<file path="config.mk">
export PLATFORM = asap7
export DESIGN_NAME = uart_rx_fifo
export DESIGN_NICKNAME = d
export VERILOG_FILES = /design/src/rtl/uart_rx_fifo.sv
export SDC_FILE = /design/constraint.sdc
export NUM_CORES = 1
export LEC_CHECK = 0
export BUFFER_PORTS_ARGS = -buffer_cell BUFx2_ASAP7_75t_R
export CAP_MARGIN = 20
export CELL_PAD_IN_SITES_DETAIL_PLACEMENT = 2
export CELL_PAD_IN_SITES_GLOBAL_PLACEMENT = 2
export CORE_ASPECT_RATIO = 1.4
export CORE_UTILIZATION = 37
export CORNER = TC
export DETAILED_ROUTE_END_ITERATION = 12
export GPL_ROUTABILITY_DRIVEN = 1
export PLACE_DENSITY = 0.77
export SYNTH_ARGS = -nofsm -noshare
export SYNTH_HDL_FRONTEND = slang
export SYNTH_SLANG_ARGS = --single-unit
</file>
<file path="constraint.sdc">
# times in ps, capacitances in fF
create_clock -name clk24m -period 255 [get_ports clk24m]
set_input_delay 25.5 -clock clk24m [delete_from_list [all_inputs] [get_ports clk24m]]
set_output_delay 25.5 -clock clk24m [all_outputs]
set_load 1 [all_outputs]
</file>
<file path="src/rtl/uart_rx_fifo.sv">
// UART receiver: 16x oversampling, 3-sample majority vote,
// parity/frame/break detection, show-ahead RX FIFO with overrun flag.
module uart_rx_fifo #(
  parameter int CLK_HZ     = 24000000,
  parameter int BAUD       = 115200,
  parameter int DATA_BITS  = 8,
  parameter int PARITY     = 2,
  parameter int STOP_BITS  = 1,
  parameter int FIFO_DEPTH = 4
) (
  input  logic                         clk24m,
  input  logic                         rst,
  input  logic                         rx,
  input  logic                         rd_en,
  input  logic                         err_clr,
  output logic [DATA_BITS-1:0]         dat_o,
  output logic                         dat_rdy,
  output logic                         par_err,
  output logic                         frm_err,
  output logic                         ovr_err,
  output logic                         brk_det,
  output logic [$clog2(FIFO_DEPTH):0]  fifo_cnt
);

  localparam int DIV = (CLK_HZ + BAUD * 8) / (BAUD * 16);
  localparam int DVW = (DIV > 1) ? $clog2(DIV) : 1;
  localparam int AW  = $clog2(FIFO_DEPTH);
  localparam int EW  = DATA_BITS + 2;

  if (DIV < 2) begin : g_div_chk
    $error("uart_rx_fifo: baud divider below 2");
  end

  typedef enum logic [2:0] {
    S_IDLE, S_START, S_DATA, S_PAR, S_STOP, S_BRKW
  } state_t;

  logic           r_sync1, r_sync2;
  logic [DVW-1:0] r_div;
  logic           w_tick, w_rxs, w_vote, w_bk;

  state_t         r_state, w_state_n;
  logic [3:0]     r_sc, w_sc_n;
  logic           r_s1, w_s1_n, r_s2, w_s2_n;
  logic [2:0]     r_bc, w_bc_n;
  logic [DATA_BITS-1:0] r_sh, w_sh_n;
  logic           r_pe, w_pe_n, r_fe, w_fe_n;
  logic           r_pbit, w_pbit_n;
  logic           r_sbc, w_sbc_n;
  logic           r_bk, w_bk_n;
  logic           r_push, w_push_n;
  logic           r_brk, w_brk_n;

  logic [EW-1:0]  r_mem [FIFO_DEPTH];
  logic [AW-1:0]  r_wp, r_rp;
  logic [AW:0]    r_cnt;
  logic           r_ovr;
  logic           w_ne, w_full, w_pop, w_wr, w_ovr;
  logic [EW-1:0]  w_head;

  assign w_rxs  = r_sync2;
  assign w_tick = (r_div == DVW'(DIV - 1));
  assign w_vote = (r_s1 & r_s2) | (r_s1 & w_rxs) | (r_s2 & w_rxs);

  // two-flop synchroniser for the asynchronous rx pin
  always_ff @(posedge clk24m) begin
    if (rst) begin
      r_sync1 <= 1'b1;
      r_sync2 <= 1'b1;
    end else begin
      r_sync1 <= rx;
      r_sync2 <= r_sync1;
    end
  end

  // 16x oversampling tick divider
  always_ff @(posedge clk24m) begin
    if (rst)         r_div <= '0;
    else if (w_tick) r_div <= '0;
    else             r_div <= r_div + DVW'(1);
  end

  // receiver state and datapath registers
  always_ff @(posedge clk24m) begin
    if (rst) begin
      r_state <= S_IDLE;
      r_sc    <= '0;
      r_s1    <= 1'b1;
      r_s2    <= 1'b1;
      r_bc    <= '0;
      r_sh    <= '0;
      r_pe    <= 1'b0;
      r_fe    <= 1'b0;
      r_pbit  <= 1'b0;
      r_sbc   <= 1'b0;
      r_bk    <= 1'b0;
      r_push  <= 1'b0;
      r_brk   <= 1'b0;
    end else begin
      r_state <= w_state_n;
      r_sc    <= w_sc_n;
      r_s1    <= w_s1_n;
      r_s2    <= w_s2_n;
      r_bc    <= w_bc_n;
      r_sh    <= w_sh_n;
      r_pe    <= w_pe_n;
      r_fe    <= w_fe_n;
      r_pbit  <= w_pbit_n;
      r_sbc   <= w_sbc_n;
      r_bk    <= w_bk_n;
      r_push  <= w_push_n;
      r_brk   <= w_brk_n;
    end
  end

  // break = all-zero data, zero parity bit and zero first stop bit
  assign w_bk = (r_sbc == 1'b0)
              ? ((r_sh == '0) && !r_pbit && !w_vote)
              : r_bk;

  // next-state: all decisions taken on the tick at sample 9
  always_comb begin
    w_state_n = r_state;
    w_sc_n    = r_sc;
    w_s1_n    = r_s1;
    w_s2_n    = r_s2;
    w_bc_n    = r_bc;
    w_sh_n    = r_sh;
    w_pe_n    = r_pe;
    w_fe_n    = r_fe;
    w_pbit_n  = r_pbit;
    w_sbc_n   = r_sbc;
    w_bk_n    = r_bk;
    w_push_n  = 1'b0;
    w_brk_n   = 1'b0;
    if (w_tick) begin
      if (r_state != S_IDLE && r_state != S_BRKW) begin
        w_sc_n = r_sc + 4'd1;
        if (r_sc == 4'd7) w_s1_n = w_rxs;
        if (r_sc == 4'd8) w_s2_n = w_rxs;
      end
      case (r_state)
        S_IDLE: begin
          if (!w_rxs) begin
            w_state_n = S_START;
            w_sc_n    = '0;
            w_bc_n    = '0;
            w_pe_n    = 1'b0;
            w_fe_n    = 1'b0;
            w_pbit_n  = 1'b0;
            w_sbc_n   = 1'b0;
            w_bk_n    = 1'b0;
          end
        end
        S_START: begin
          if (r_sc == 4'd9)
            w_state_n = w_vote ? S_IDLE : S_DATA;
        end
        S_DATA: begin
          if (r_sc == 4'd9) begin
            w_sh_n = {w_vote, r_sh[DATA_BITS-1:1]};
            w_bc_n = r_bc + 3'd1;
            if (r_bc == 3'(DATA_BITS - 1))
              w_state_n = (PARITY != 0) ? S_PAR : S_STOP;
          end
        end
        S_PAR: begin
          if (r_sc == 4'd9) begin
            w_pbit_n  = w_vote;
            w_pe_n    = (PARITY == 1) ? (^r_sh ^ w_vote)
                                      : ~(^r_sh ^ w_vote);
            w_state_n = S_STOP;
          end
        end
        S_STOP: begin
          if (r_sc == 4'd9) begin
            if (!w_vote) w_fe_n = 1'b1;
            w_bk_n  = w_bk;
            w_sbc_n = r_sbc + 1'b1;
            if (r_sbc == 1'(STOP_BITS - 1)) begin
              w_push_n  = 1'b1;
              w_brk_n   = w_bk;
              w_state_n = w_bk ? S_BRKW : S_IDLE;
            end
          end
        end
        S_BRKW: begin
          if (w_rxs) w_state_n = S_IDLE;
        end
        default: w_state_n = S_IDLE;
      endcase
    end
  end

  assign w_ne   = (r_cnt != '0);
  assign w_full = (r_cnt == (AW+1)'(FIFO_DEPTH));
  assign w_pop  = rd_en & w_ne;
  assign w_wr   = r_push & (~w_full | w_pop);
  assign w_ovr  = r_push & w_full & ~w_pop;
  assign w_head = r_mem[r_rp];

  // FIFO storage: entry = {data, parity error, frame error}
  always_ff @(posedge clk24m) begin
    if (w_wr) r_mem[r_wp] <= {r_sh, r_pe, r_fe};
  end

  // FIFO pointers and occupancy
  always_ff @(posedge clk24m) begin
    if (rst) begin
      r_wp  <= '0;
      r_rp  <= '0;
      r_cnt <= '0;
    end else begin
      if (w_wr)  r_wp <= r_wp + AW'(1);
      if (w_pop) r_rp <= r_rp + AW'(1);
      if (w_wr && !w_pop)      r_cnt <= r_cnt + (AW+1)'(1);
      else if (!w_wr && w_pop) r_cnt <= r_cnt - (AW+1)'(1);
    end
  end

  // sticky overrun; a new overrun beats a simultaneous clear
  always_ff @(posedge clk24m) begin
    if (rst)          r_ovr <= 1'b0;
    else if (w_ovr)   r_ovr <= 1'b1;
    else if (err_clr) r_ovr <= 1'b0;
  end

  assign dat_o    = w_ne ? w_head[EW-1:2] : '0;
  assign par_err  = w_ne & w_head[1];
  assign frm_err  = w_ne & w_head[0];
  assign dat_rdy  = w_ne;
  assign ovr_err  = r_ovr;
  assign brk_det  = r_brk;
  assign fifo_cnt = r_cnt;

endmodule

</file>
Word-level counts from Yosys, hierarchy flattened

Memories as Yosys holds them, arrays and structs flattened. A register that Yosys moved wholly into a read port is not among the register bits.
Cells that the tools add are included.

Register bits: 41
Input port bits: 5
Bits in writable memories: 40
Memories: 1

Equal/unequal tests: 21
Bitwise logic cells: 19
Reductions and logical operators: 30
$add $sub $neg: 8
Muxes and demuxes: 40

Memory list:

| name  | words | width | read ports | clocked after memory_dff | wr ports | line | RTL |
|---|---|---|---|---|---|---|---|
| r_mem | 4     | 10    | 1          | 1                        | 1        | 54   | `logic [EW-1:0] r_mem [FIFO_DEPTH];` |

Operators with widths:

| operator              | number |
|---|---|
| $mux W3               | 13 |
| $ne A2 B2 Y1 const B  | 9 |
| $pmux W3 S6           | 1 |
| $mux W1               | 13 |
| $eq A3 B3 Y1 const B  | 4 |
| $eq A4 B4 Y1 const B  | 3 |
| $mux W4               | 3 |
| $reduce_and A4 Y1     | 3 |
| $pmux W1 S2           | 5 |
| $reduce_bool A2 Y1    | 5 |
| $and A1 B1 Y1         | 9 |
| $reduce_and A3 Y1     | 3 |
| $reduce_and A9 Y1     | 1 |
| $add A4 B1 Y4 const B | 2 |
| $logic_not A8 Y1      | 1 |
| $mux W8               | 1 |
| $reduce_xor A8 Y1     | 1 |
| $add A3 B1 Y3 const B | 2 |
| $eq A3 B2 Y1 const B  | 2 |
| $mux W2               | 3 |
| $not A1 Y1            | 6 |
| $pmux W3 S2           | 1 |
| $reduce_bool A3 Y1    | 2 |
| $logic_and A1 B1 Y1   | 5 |
| 14 further kinds      | 20 |

Longest topological paths before layout

Gate-level depths: netlist of the first run.

Word-level depth: 10
Depth in mapped cells: 7
Mapped depth without buffers: 5

Worst setup path before layout of the first run

No wires, ideal clock.

Kind: register to register
From: reg r_div[1]
To: reg r_sh[5]
Arrival: 247.3 ps
Stages on the path, launching flop included: 7
Library setup time: 20.1 ps
Path buffers: 1
Clock period less this slack: 267.5 ps
Path slack: -12.5 ps
Cells stage by stage: DFFHQNx1 -> INVx3 -> OR4x2 -> OR4x1 -> BUFx6f -> NAND2x1 -> OA211x2

Word-level cells in the longest chain between the ends: 2

Ends and longest elaborated chain:

| element                            | line | RTL |
|---|---|---|
| from (decl)                        | 39   | `logic [DVW-1:0] r_div;` |
| from (signal assigned)             | 80   | `else r_div <= r_div + DVW'(1);` |
| $eq A4 B4 Y1                       | 62   | `assign w_tick = (r_div == DVW'(DIV - 1));` |
| $reduce_and A3 Y1 (no source line) | --   |  |
| to (signal assigned)               | 105  | `r_sh <= w_sh_n;` |
| to (decl)                          | 46   | `logic [DATA_BITS-1:0] r_sh, w_sh_n;` |

No other way between the ends.
A chain may end at the register's enable or synchronous reset.

==> results of run 1 <==
==> critical path: stages, from the launching register on <==
cell and delay, ps:
DFFHQNx1_ASAP7_75t_R 61, BUFx10_ASAP7_75t_R 34, NAND2x1_ASAP7_75t_R 11, OA211x2_ASAP7_75t_R 37, OA21x2_ASAP7_75t_R 24, BUFx2_ASAP7_75t_R 19
==> through the flow <==
step	setup WS, ps	hold slack, ps	setup TNS, ps	util
finish	-29.7	4.52	-271	0.446
global route	-41.3	2.16	-428	0.446
CTS	-32.1	3.16	-294	0.438
detailed placement	3.11	47.9	0	0.417
global placement	6.08	46.9	0	0.417
floorplan	-8.16	35.6	-42.2	-
==> timing repair <==
action                                  CTS  global route
gates resized for setup                   9            14
endpoints found under the hold margin     2             0
setup buffers                             6             5
gates cloned                              1             3
endpoints found under the setup margin   14            37
hold buffers                              3             0
pin swaps                                 4             7
==> registers in the layout, indices dropped and copies added, names as in the netlist, 3 cells and up, named ones only <==
register	flops
fifo_cnt	3
r_bc	3
r_div	4
r_mem	40
r_sc	4
r_sh	8
r_state	3
==> where the power goes <==
part           internal [mW]  switching [mW]
sequential             0.384         0.00136
clock                  0.174           0.136
combinational         0.0108          0.0113
==> cells in the final DEF, fill, tap and decap left out, drive strengths merged, types with 6 or more instances in the layout <==
cell,synthesis,layout
BUF,31,98
DFFHQN,83,83
NAND2,56,56
INV,51,52
OA21,36,36
OA211,33,33
AOI21,29,29
AND3,26,26
AND2,21,21
AND4,15,15
OR3,14,15
AO21,14,14
NOR2,12,12
XNOR2,8,8
OAI21,6,6
OR2,6,6
==> cells by family (layout without fill, tap and decap cells) <==
group / after synthesis / count (layout) / synth area share
XOR/XNOR: 13 / 13 / 0.0340
AND/OR/NAND/NOR: 169 / 170 / 0.261
AO/OA/AOI/OAI: 128 / 128 / 0.237
buffers and inverters: 82 / 150 / 0.0772
flip-flops: 83 / 83 / 0.392
==> worst max path at each step <==
stage | cells after the start | slack, ps | end
after floorplan | 6 | -8 | r_sh[5]
after global placement | 5 | 6 | r_state[1]
after detailed placement | 5 | 3 | r_state[0]
after CTS | 5 | -32 | dat_o[7]
after global routing | 5 | -41 | dat_o[7]
final | 5 | -30 | dat_o[1]
==> per-layer routing <==
metal | global-route usage | up-vias
M7 | 0 | -
M6 | 0 | 0
M5 | 0.0160 | 0
M4 | 0.0140 | 22
M3 | 0.188 | 89
M2 | 0.151 | 2409
M1 | - | 1757
==> area by class of cell <==
cell class                 count  area [µm²]  share of cell area
multi-input combinational    311        33.1               0.453
timing repair buffer          84        7.95               0.109
sequential                    83        24.2               0.331
clock buffer                  14        2.23              0.0305
tap                          112        3.27              0.0446
inverter                      51        2.30              0.0315
clock inverter                 1      0.0729            0.000997
==> impl_table.tex, run 1 <==
\begin{tabular}{lr}
\hline
Metric & Value \\
\hline
\multicolumn{2}{l}{\textbf{Die}} \\
\quad Num rows & 56 \\
\quad Die Height & 17.3 µm \\
\quad Initial Utilization & 0.377 \\
\quad Top-Level Pins & 21 \\
\quad Core Area & 164 µm² \\
\quad Overall die area & 223 µm² \\
\quad Die W & between 10 and 15 µm \\
\multicolumn{2}{l}{\textbf{Outcome}} \\
\quad Violated checks & setup timing \\
\quad Status & finished, violations left \\
\multicolumn{2}{l}{\textbf{Timing}} \\
\quad Final count of pins violating max slew & 0 \\
\quad Remaining max-slew budget at the tightest pin & 0.687 \\
\quad RSZ-0062 raised after global routing & yes \\
\quad Number of endpoints with negative hold slack in the final report & 0 \\
\quad Final period utilization & 1.12 \\
\quad Clock tree skew after final layout & 4.68 ps \\
\quad Setup-violating endpoint count in the final report & 11 \\
\quad Highest clock rate & approximately 3500 MHz \\
\quad Actual transition at the worst max-transition pin & 100 ps \\
\quad Final worst slack & -29.7 ps \\
\quad Post-route minimum period & 285 ps \\
\multicolumn{2}{l}{\textbf{Drt}} \\
\quad 1st-pass router iterations & 2 \\
\quad WL M4 & 40 µm \\
\quad Number of nets with antenna violations after detailed routing & 0 \\
\quad Total number of vias & 4277 \\
\quad Wl on M2 & 513 µm \\
\quad Highest routed metal layer & M5 \\
\quad Average wire per cell in the routed design & 2.18 µm \\
\quad Via-to-Cell Ratio & $\sim$6.5 \\
\quad Violation count after the first detailed-routing iteration & 74 \\
\quad Routed Wire Length & 1.43 mm \\
\quad Length of routed M3 wiring & 857 µm \\
\quad Remaining DRCs & 0 \\
\multicolumn{2}{l}{\textbf{Layout}} \\
\quad Final design area excluding fillers & $\sim$73 µm² \\
\quad Total number of nets in the final design & 545 \\
\quad Number of cells in the finished layout apart from fillers & 656 \\
\quad Fraction of layout instances using a drive strength above 1 & 0.417 \\
\quad Number of antenna diodes & 0 \\
\quad Area Overhead vs Synth & 18.4\% \\
\quad Filler Cells Inserted & 1020 \\
\multicolumn{2}{l}{\textbf{Global routing}} \\
\quad Maximum number of pins on one net before global-route repair & 41 \\
\quad Overflow after GRT & 0 \\
\quad Vias in the first global route & 4503 \\
\quad First-pass GRT wire length & 2.23 mm \\
\quad Gr usage total & 0.0777 \\
\multicolumn{2}{l}{\textbf{Pwr}} \\
\quad Final Power & 0.717 mW \\
\quad Power Dens Cells & 9800 nW/µm² \\
\quad Peak supply drop & 3.31 mV \\
\quad Leak Pwr & just over 80 nW \\
\multicolumn{2}{l}{\textbf{CTS}} \\
\quad Worst skew pair latency & 65 ps \\
\quad TritonCTS buffer count & 9 \\
\quad H-tree level count & 3 \\
\quad Clock sink count & 83 \\
\quad Clock-pin slew of the registers on the worst-case setup and hold paths & 26 ps \\
\quad Cell chosen for the clock root & BUFx4\_ASAP7\_75t\_R \\
\quad TritonCTS clock tree & done \\
\quad Largest buffer count on any clock path & 2 \\
\multicolumn{2}{l}{\textbf{Logic synthesis}} \\
\quad Most used flip-flop cell after synthesis & DFFHQNx1\_ASAP7\_75t\_R \\
\quad Net count of the mapped netlist & 480 \\
\quad Unique masters post-synth & 41 \\
\quad Number of flip-flops and latches in the synthesized netlist & 83 \\
\quad Mean cell area of the mapped netlist & 0.130 µm² \\
\quad Library cell occupying the most area in the post-synthesis netlist & DFFHQNx1\_ASAP7\_75t\_R \\
\quad Post-synth top cells & 83 x DFFHQNx1\_ASAP7\_75t\_R, 55 x NAND2x1\_ASAP7\_75t\_R, 47 x INVx1\_ASAP7\_75t\_R \\
\quad Yosys top cell area share & 0.392 \\
\quad Synth Instances & 475 \\
\quad Yosys warns & 1 \\
\quad Synthesized cell area & 61.8 µm² \\
\quad Fraction of synthesis flops using an asynchronous set or reset pin & 0 \\
\quad Leading cell type by number of instances after synthesis & DFFHQNx1\_ASAP7\_75t\_R \\
\quad Top cells by area, synth & DFFHQNx1\_ASAP7\_75t\_R 39\%, NAND2x1\_ASAP7\_75t\_R 7.8\%, OA211x2\_ASAP7\_75t\_R 6.2\%, OA21x2\_ASAP7\_75t\_R 5.9\%, AOI21x1\_ASAP7\_75t\_R 5.5\% \\
\quad Portion of the post-synthesis area used by sequential elements & 0.392 \\
\multicolumn{2}{l}{\textbf{Worst setup path}} \\
\quad Crit Reg-Reg Startpoint & r\_div[0] \\
\quad Nature of the critical path endpoint & output pin \\
\quad Startpoint types & register \\
\quad Category of the most critical setup path & register to output pin \\
\quad Critical path required time & approximately 230 ps \\
\quad Crit path arrival time & 259 ps \\
\quad Register-to-register setup slack & -2 ps \\
\quad Reg2reg path depth & 6 \\
\quad Worst r2r dst & r\_sh[6] \\
\quad Crit path max fanout & 20 \\
\multicolumn{2}{l}{\textbf{Worst hold path}} \\
\quad Hold wc startpoint & err\_clr \\
\quad Hold depth & 4 \\
\quad Hold Crit Class & input port to register \\
\quad Worst min-delay path endpoint & ovr\_err \\
\multicolumn{2}{l}{\textbf{Place}} \\
\quad Final HPWL DP & about 1.1 mm \\
\quad Total placed instance area & around 69 µm² \\
\quad Number of instances in the placed design & 623 \\
\quad Weighted congestion at the end of routability-driven global placement & 0.507 \\
\quad Number of buffers inserted by port buffering & 20 \\
\multicolumn{2}{l}{\textbf{Flow run}} \\
\quad Max\_cap viols & 0 \\
\hline
\end{tabular}
(Power assumes the default switching activity.)
==> run 2: changes to the inputs <==
==> constraint.sdc (replaced) <==
# times in ps, capacitances in fF
create_clock -name clk24m -period 255 [get_ports clk24m]
set_input_delay 0 -clock clk24m [delete_from_list [all_inputs] [get_ports clk24m]]
set_output_delay 0 -clock clk24m [all_outputs]
set_load 1 [all_outputs]
==> impl_table.tex, run 2 (synthesized netlist as in run 1, its figures left out) <==
\begin{tabular}{lr}
\hline
Metric & Value \\
\hline
\multicolumn{2}{l}{\textbf{Worst setup path}} \\
\quad CP max stage delay & 75 ps \\
\quad Register-to-register setup slack & $\sim$3.6 ps \\
\quad Category of the most critical setup path & register to output pin \\
\quad Crit path max fanout & 10 \\
\quad Startpoint types & register \\
\quad Nature of the critical path endpoint & output pin \\
\quad Crit Reg-Reg Startpoint & r\_div[1] \\
\quad Number of buffers and inverters on the critical path & 2 \\
\quad Series of cell instances along the critical path & BUFx6f > NAND2x1 > OA211x2 > OA21x2 > BUFx2 \\
\quad Worst r2r dst & r\_bc[2] \\
\quad Reg2reg path depth & 5 \\
\quad Critical path required time & 255 ps \\
\quad Max stage delay cell, worst path & DFFHQNx2\_ASAP7\_75t\_R \\
\quad Crit path arrival time & 265 ps \\
\quad Logic depth of the worst setup path including buffers & 5 \\
\quad CP delay by family, top & flip-flops \\
\multicolumn{2}{l}{\textbf{Die}} \\
\quad Die W & 12.9 µm \\
\quad Num rows & 56 \\
\quad Core Area & about 160 µm² \\
\quad Die Height & 17.3 µm \\
\quad Initial Utilization & 0.377 \\
\quad Overall die area & 223 µm² \\
\quad Top-Level Pins & 21 \\
\multicolumn{2}{l}{\textbf{Place}} \\
\quad Total placed instance area & just under 70 µm² \\
\quad Final HPWL DP & 1.03 mm \\
\quad Weighted congestion at the end of routability-driven global placement & 0.504 \\
\quad Number of instances in the placed design & 622 \\
\quad Number of buffers inserted by port buffering & 20 \\
\quad Worst setup slack before clock tree synthesis & 1.09 ps \\
\multicolumn{2}{l}{\textbf{Global routing}} \\
\quad Overflow after GRT & 0 \\
\quad First-pass GRT wire length & 2.20 mm \\
\quad Vias in the first global route & 4508 \\
\quad Gr usage total & 0.0766 \\
\quad Maximum number of pins on one net before global-route repair & 41 \\
\multicolumn{2}{l}{\textbf{Drt}} \\
\quad Number of nets with antenna violations after detailed routing & 0 \\
\quad Highest routed metal layer & M5 \\
\quad Via-to-Cell Ratio & 6.56 \\
\quad Violation count after the first detailed-routing iteration & 68 \\
\quad Remaining DRCs & 0 \\
\quad Total number of vias & 4324 \\
\quad Wl on M2 & 511 µm \\
\quad Routed Wire Length & 1.40 mm \\
\quad Length of routed M3 wiring & 832 µm \\
\quad Average wire per cell in the routed design & 2.13 µm \\
\quad 1st-pass router iterations & 2 \\
\quad WL M4 & 35 µm \\
\multicolumn{2}{l}{\textbf{CTS}} \\
\quad Largest buffer count on any clock path & 2 \\
\quad Clock-pin slew of the registers on the worst-case setup and hold paths & roughly 27 ps \\
\quad Clock sink count & 83 \\
\quad TritonCTS clock tree & done \\
\quad Worst skew pair latency & 65 ps \\
\quad TritonCTS buffer count & 9 \\
\quad H-tree level count & 3 \\
\quad Cell chosen for the clock root & BUFx4\_ASAP7\_75t\_R \\
\multicolumn{2}{l}{\textbf{Pwr}} \\
\quad Fraction of power consumed by the clock network & 0.373 \\
\quad Power Internal & 0.494 mW \\
\quad Net switching component of the power & 0.156 mW \\
\quad Final Power & between 0.6 and 0.7 mW \\
\quad Switching Fraction & 0.240 \\
\quad Sequential power share & 0.592 \\
\quad Peak supply drop & 2.91 mV \\
\quad Power Dens Cells & about 9000 nW/µm² \\
\quad Logic gate share of total power & 0.034 \\
\quad Leak Pwr & 79.4 nW \\
\multicolumn{2}{l}{\textbf{Worst hold path}} \\
\quad Hold wc startpoint & rx \\
\quad Hold depth & 5 \\
\quad Hold Crit Class & input port to register \\
\quad Worst min-delay path endpoint & r\_sync1 \\
\multicolumn{2}{l}{\textbf{Timing}} \\
\quad Final count of pins violating max slew & 0 \\
\quad Final worst slack & -10.5 ps \\
\quad Highest clock rate & about 3800 MHz \\
\quad Clock tree skew after final layout & 3.88 ps \\
\quad Post-route minimum period & around 270 ps \\
\quad Actual transition at the worst max-transition pin & between 100 and 150 ps \\
\quad RSZ-0062 raised after global routing & yes \\
\quad Final period utilization & 1.04 \\
\quad Setup-violating endpoint count in the final report & 10 \\
\quad Number of endpoints with negative hold slack in the final report & 0 \\
\quad Remaining max-slew budget at the tightest pin & 0.640 \\
\multicolumn{2}{l}{\textbf{Layout}} \\
\quad Final design area excluding fillers & 72.4 µm² \\
\quad Total number of nets in the final design & between 500 and 600 \\
\quad Max reg flops & 40 \\
\quad Filler Cells Inserted & 1028 \\
\quad Number of antenna diodes & 0 \\
\quad Fraction of layout instances using a drive strength above 1 & 0.419 \\
\quad Top reg by flops & r\_mem \\
\quad Number of cells in the finished layout apart from fillers & $\sim$660 \\
\quad Top library cells by usage in the layout, fill and taps aside & 81 x DFFHQNx1\_ASAP7\_75t\_R, 54 x NAND2x1\_ASAP7\_75t\_R, 46 x INVx1\_ASAP7\_75t\_R, 46 x BUFx3\_ASAP7\_75t\_R, 36 x OA21x2\_ASAP7\_75t\_R \\
\quad Biggest regs & r\_mem (40), r\_sh (8) \\
\quad Area Overhead vs Synth & 17.2\% \\
\quad Leading cell type in the layout, fill and taps excluded & DFFHQNx1\_ASAP7\_75t\_R \\
\multicolumn{2}{l}{\textbf{Outcome}} \\
\quad Violated checks & setup timing \\
\quad Status & finished, violations left \\
\multicolumn{2}{l}{\textbf{Flow run}} \\
\quad Max\_cap viols & 0 \\
\hline
\end{tabular}
==> run 2: worst max path at each step <==
stage                     from         end  slack (ps)
floorplan             r_div[0]     r_sh[5]          -8
global placement    r_state[0]  r_state[1]           5
detailed placement  r_state[0]  r_state[1]           1
CTS                   register    dat_o[1]          -9
global route          register    dat_o[2]         -21
finish                register     par_err         -10
==> run 2: power by group through the flow <==
| stage | clock, mW | combinational [mW] | sequential, mW |
|---|---|---|---|
| floorplan | 0 | 0.0135 | 0.402 |
| global placement | 0 | 0.0198 | 0.402 |
| detailed placement | 0 | 0.0202 | 0.402 |
| CTS | 0.246 | 0.0223 | 0.385 |
| global route | 0.258 | 0.0234 | 0.385 |
| finish | 0.243 | 0.0222 | 0.385 |
==> run 2: worst reg2reg max path, stage by stage (launching register included) <==
cell	delay (ps)
DFFHQNx1_ASAP7_75t_R	65
INVx3_ASAP7_75t_R	11
OR4x2_ASAP7_75t_R	55
OR4x1_ASAP7_75t_R	55
OR3x1_ASAP7_75t_R	36
AOI221x1_ASAP7_75t_R	15
==> run 2: repair_timing <==
action / CTS / global route
cloned: 1 / 3
resized for setup: 8 / 8
endpoints found under the setup margin: 13 / 23
pin swaps: 1 / 4
hold endpoints to repair: 15 / 0
hold buffers: 10 / 0
setup buffers: 5 / 2
==> run 2: final cells by class <==
type,count,area [µm²],area share
flip-flops and latches,83,24.2,0.335
clock buffers,12,1.31,0.0181
inverters,51,2.32,0.0320
clock inverters,4,0.583,0.00805
well taps,112,3.27,0.0451
multi-input cells,310,32.9,0.454
repair buffers,87,7.84,0.108
==> run 2: per-layer routing <==
layer  vias up  global-route usage
M7           -                   0
M6           0                   0
M5           0              0.0184
M4          18              0.0131
M3          92               0.187
M2        2454               0.145
M1        1760                   -
==> run 2: stage by stage <==
step | util | hold slack, ps | setup TNS (ps)
after floorplan | - | 10.1 | -42.2
after global placement | 0.417 | 27.4 | 0
after detailed placement | 0.417 | 27.1 | 0
after CTS | 0.438 | 4.36 | -57.8
after global routing | 0.441 | 4.31 | -203
final | 0.441 | 6.28 | -83.3
==> run 3: changes to the inputs <==
Settings changed: CORE_UTILIZATION 37 to 41, PLACE_DENSITY 0.77 to 0.81, SLEW_MARGIN set to 20.
Clock period 255 ps to 300 ps, I/O delays scaled along.
==> impl_table.tex, run 3 (synthesized netlist as in run 1, its figures left out) <==
\begin{tabular}{lr}
\hline
Metric & Value \\
\hline
\multicolumn{2}{l}{\textbf{Timing}} \\
\quad Setup-violating endpoint count in the final report & 0 \\
\quad Hold slack final & between 1 and 1.5 ps \\
\quad Clock tree skew after final layout & between 4 and 5 ps \\
\quad Final period utilization & 0.950 \\
\quad RSZ-0062 raised after global routing & no \\
\quad Actual transition at the worst max-transition pin & 113 ps \\
\quad Final count of pins violating max slew & 0 \\
\quad Remaining max-slew budget at the tightest pin & 0.645 \\
\quad Number of endpoints with negative hold slack in the final report & 0 \\
\quad Total Negative Setup Slacks & 0 ps \\
\quad Highest clock rate & roughly 3500 MHz \\
\quad Post-route minimum period & between 200 and 300 ps \\
\multicolumn{2}{l}{\textbf{Drt}} \\
\quad Violation count after the first detailed-routing iteration & 76 \\
\quad Highest routed metal layer & M5 \\
\quad Remaining DRCs & 0 \\
\quad Routed Wire Length & 1.29 mm \\
\quad Length of routed M3 wiring & 756 µm \\
\quad WL M4 & 43 µm \\
\quad Via-to-Cell Ratio & 6.72 \\
\quad Number of nets with antenna violations after detailed routing & 0 \\
\quad Average wire per cell in the routed design & 2.09 µm \\
\quad Wl on M2 & 469 µm \\
\quad 1st-pass router iterations & 2 \\
\quad Total number of vias & 4153 \\
\multicolumn{2}{l}{\textbf{Global routing}} \\
\quad Gr usage total & 0.0820 \\
\quad Maximum number of pins on one net before global-route repair & 41 \\
\quad Vias in the first global route & 4315 \\
\quad First-pass GRT wire length & about 2.1 mm \\
\quad Overflow after GRT & 0 \\
\multicolumn{2}{l}{\textbf{Die}} \\
\quad Initial Utilization & 0.419 \\
\quad Top-Level Pins & 21 \\
\quad Die Height & between 15 and 20 µm \\
\quad Overall die area & 204 µm² \\
\quad Num rows & 53 \\
\quad Core Area & 148 µm² \\
\quad Die W & 12.4 µm \\
\multicolumn{2}{l}{\textbf{Pwr}} \\
\quad Sequential power share & 0.554 \\
\quad Peak supply drop & 2.92 mV \\
\quad Switching Fraction & 0.209 \\
\quad Logic gate share of total power & 0.028 \\
\quad Fraction of power consumed by the clock network & 0.418 \\
\quad Power Dens Cells & around 8600 nW/µm² \\
\quad Power Internal & approximately 0.47 mW \\
\quad Net switching component of the power & 0.123 mW \\
\quad Leak Pwr & around 71 nW \\
\quad Final Power & 0.592 mW \\
\multicolumn{2}{l}{\textbf{Layout}} \\
\quad Number of antenna diodes & 0 \\
\quad Top reg by flops & r\_mem \\
\quad Biggest regs & r\_mem (40), r\_sh (8) \\
\quad Fraction of layout instances using a drive strength above 1 & 0.371 \\
\quad Leading cell type in the layout, fill and taps excluded & DFFHQNx1\_ASAP7\_75t\_R \\
\quad Combined area of the multi-input logic cells & 32.8 µm² \\
\quad Filler Cells Inserted & $\sim$970 \\
\quad Total number of nets in the final design & 513 \\
\quad Share of the core filled with cells & 0.467 \\
\quad Top library cells by usage in the layout, fill and taps aside & 83 x DFFHQNx1\_ASAP7\_75t\_R, 55 x NAND2x1\_ASAP7\_75t\_R, 47 x INVx1\_ASAP7\_75t\_R \\
\quad Area Overhead vs Synth & 11.4\% \\
\quad Max reg flops & 40 \\
\quad Sequential cell area & 24.2 µm² \\
\multicolumn{2}{l}{\textbf{CTS}} \\
\quad TritonCTS clock tree & done \\
\quad Clock-pin slew of the registers on the worst-case setup and hold paths & 26 ps \\
\quad Clock sink count & 83 \\
\quad Worst skew pair latency & about 64 ps \\
\quad Cell chosen for the clock root & BUFx4\_ASAP7\_75t\_R \\
\quad H-tree level count & 3 \\
\quad TritonCTS buffer count & 9 \\
\quad Largest buffer count on any clock path & 2 \\
\multicolumn{2}{l}{\textbf{Worst setup path}} \\
\quad CP max stage delay & 56 ps \\
\quad Category of the most critical setup path & register to output pin \\
\quad Max stage delay cell, worst path & DFFHQNx1\_ASAP7\_75t\_R \\
\quad Reg2reg path depth & 5 \\
\quad Worst r2r dst & r\_sh[0] \\
\quad Crit Reg-Reg Startpoint & r\_div[1] \\
\quad Series of cell instances along the critical path & BUFx4f > NAND2x1 > OA211x2 > OA21x2 > BUFx2 \\
\quad Crit path max fanout & 40 \\
\quad Nature of the critical path endpoint & output pin \\
\quad CP delay by family, top & buffers and inverters \\
\quad Startpoint types & register \\
\quad Register-to-register setup slack & 17 ps \\
\quad Critical path required time & 300 ps \\
\quad Number of buffers and inverters on the critical path & 2 \\
\quad Crit path arrival time & $\sim$280 ps \\
\multicolumn{2}{l}{\textbf{Worst hold path}} \\
\quad Worst min-delay path endpoint & r\_sc[0] \\
\quad Hold Crit Class & input port to register \\
\quad Hold wc startpoint & rst \\
\quad Hold depth & 4 \\
\multicolumn{2}{l}{\textbf{Place}} \\
\quad Number of buffers inserted by port buffering & 20 \\
\quad Weighted congestion at the end of routability-driven global placement & 0.516 \\
\quad Final HPWL DP & 982 µm \\
\multicolumn{2}{l}{\textbf{Outcome}} \\
\quad Status & finished clean \\
\multicolumn{2}{l}{\textbf{Flow run}} \\
\quad Max\_cap viols & 0 \\
\hline
\end{tabular}
[run 3: changes by cell type in the layout (fill, tap and decap cells not counted), moves of 2 or more]
| cell | delta |
|---|---|
| BUFx6f_ASAP7_75t_R | -8 |
| INVx3_ASAP7_75t_R | -2 |
| DFFHQNx1_ASAP7_75t_R | +2 |
| BUFx3_ASAP7_75t_R | -24 |
| DFFHQNx2_ASAP7_75t_R | -2 |
[run 3: power groups by stage]
stage | registers [mW] | clock network, mW | logic (mW)
6_report | 0.328 | 0.247 | 0.0164
4_1_cts | 0.328 | 0.249 | 0.0166
5_1_grt | 0.328 | 0.259 | 0.0173
3_3_place_gp | 0.342 | 0 | 0.0145
3_5_place_dp | 0.342 | 0 | 0.0148
2_1_floorplan | 0.342 | 0 | 0.0114
[run 3: cell type report]
class	instances	share of cell area
inverters	51	0.0335
well taps	106	0.0449
flip-flops and latches	83	0.351
clock inverters	1	0.00148
repair buffers	53	0.0625
multi-input cells	310	0.477
clock buffers	14	0.0296
[run 3: layer usage]
layer,vias up,GRT usage
M1,1691,-
M2,2363,0.159
M3,83,0.197
M4,16,0.0180
M5,0,0.0180
M6,0,0
M7,-,0
[run 3: worst max-delay path by stage]
stage,start,to,slack (ps),depth (start not counted)
finish,register,dat_o[6],15,5
global route,register,dat_o[6],0.6,5
CTS,register,dat_o[6],7,5
detailed placement,r_div[1],r_sh[5],18,5
global placement,r_div[1],r_sh[2],22,5
floorplan,r_div[1],r_sh[5],33,6
[run 3: worst reg2reg max path, stage by stage (launching register included)]
cell and delay (ps):
DFFHQNx1_ASAP7_75t_R 76, INVx3_ASAP7_75t_R 16, OR4x2_ASAP7_75t_R 52, OR4x1_ASAP7_75t_R 74, NAND2x1_ASAP7_75t_R 24, OA211x2_ASAP7_75t_R 30
[run 3: per-stage QoR]
step	instance area [µm²]	setup WS, ps	instances
final	68.9	15.1	618
after global routing	68.9	0.554	618
after CTS	68.8	6.71	618
after detailed placement	66.0	17.8	594
after global placement	66.0	22.4	594
after floorplan	61.8	32.5	475
[run 3: timing repair]
action / CTS / global route
hold buffers: 9 / 0
setup endpoints to repair: 0 / 7
resized for setup: 0 / 2
setup buffers: 0 / 0
hold endpoints to repair: 16 / 0
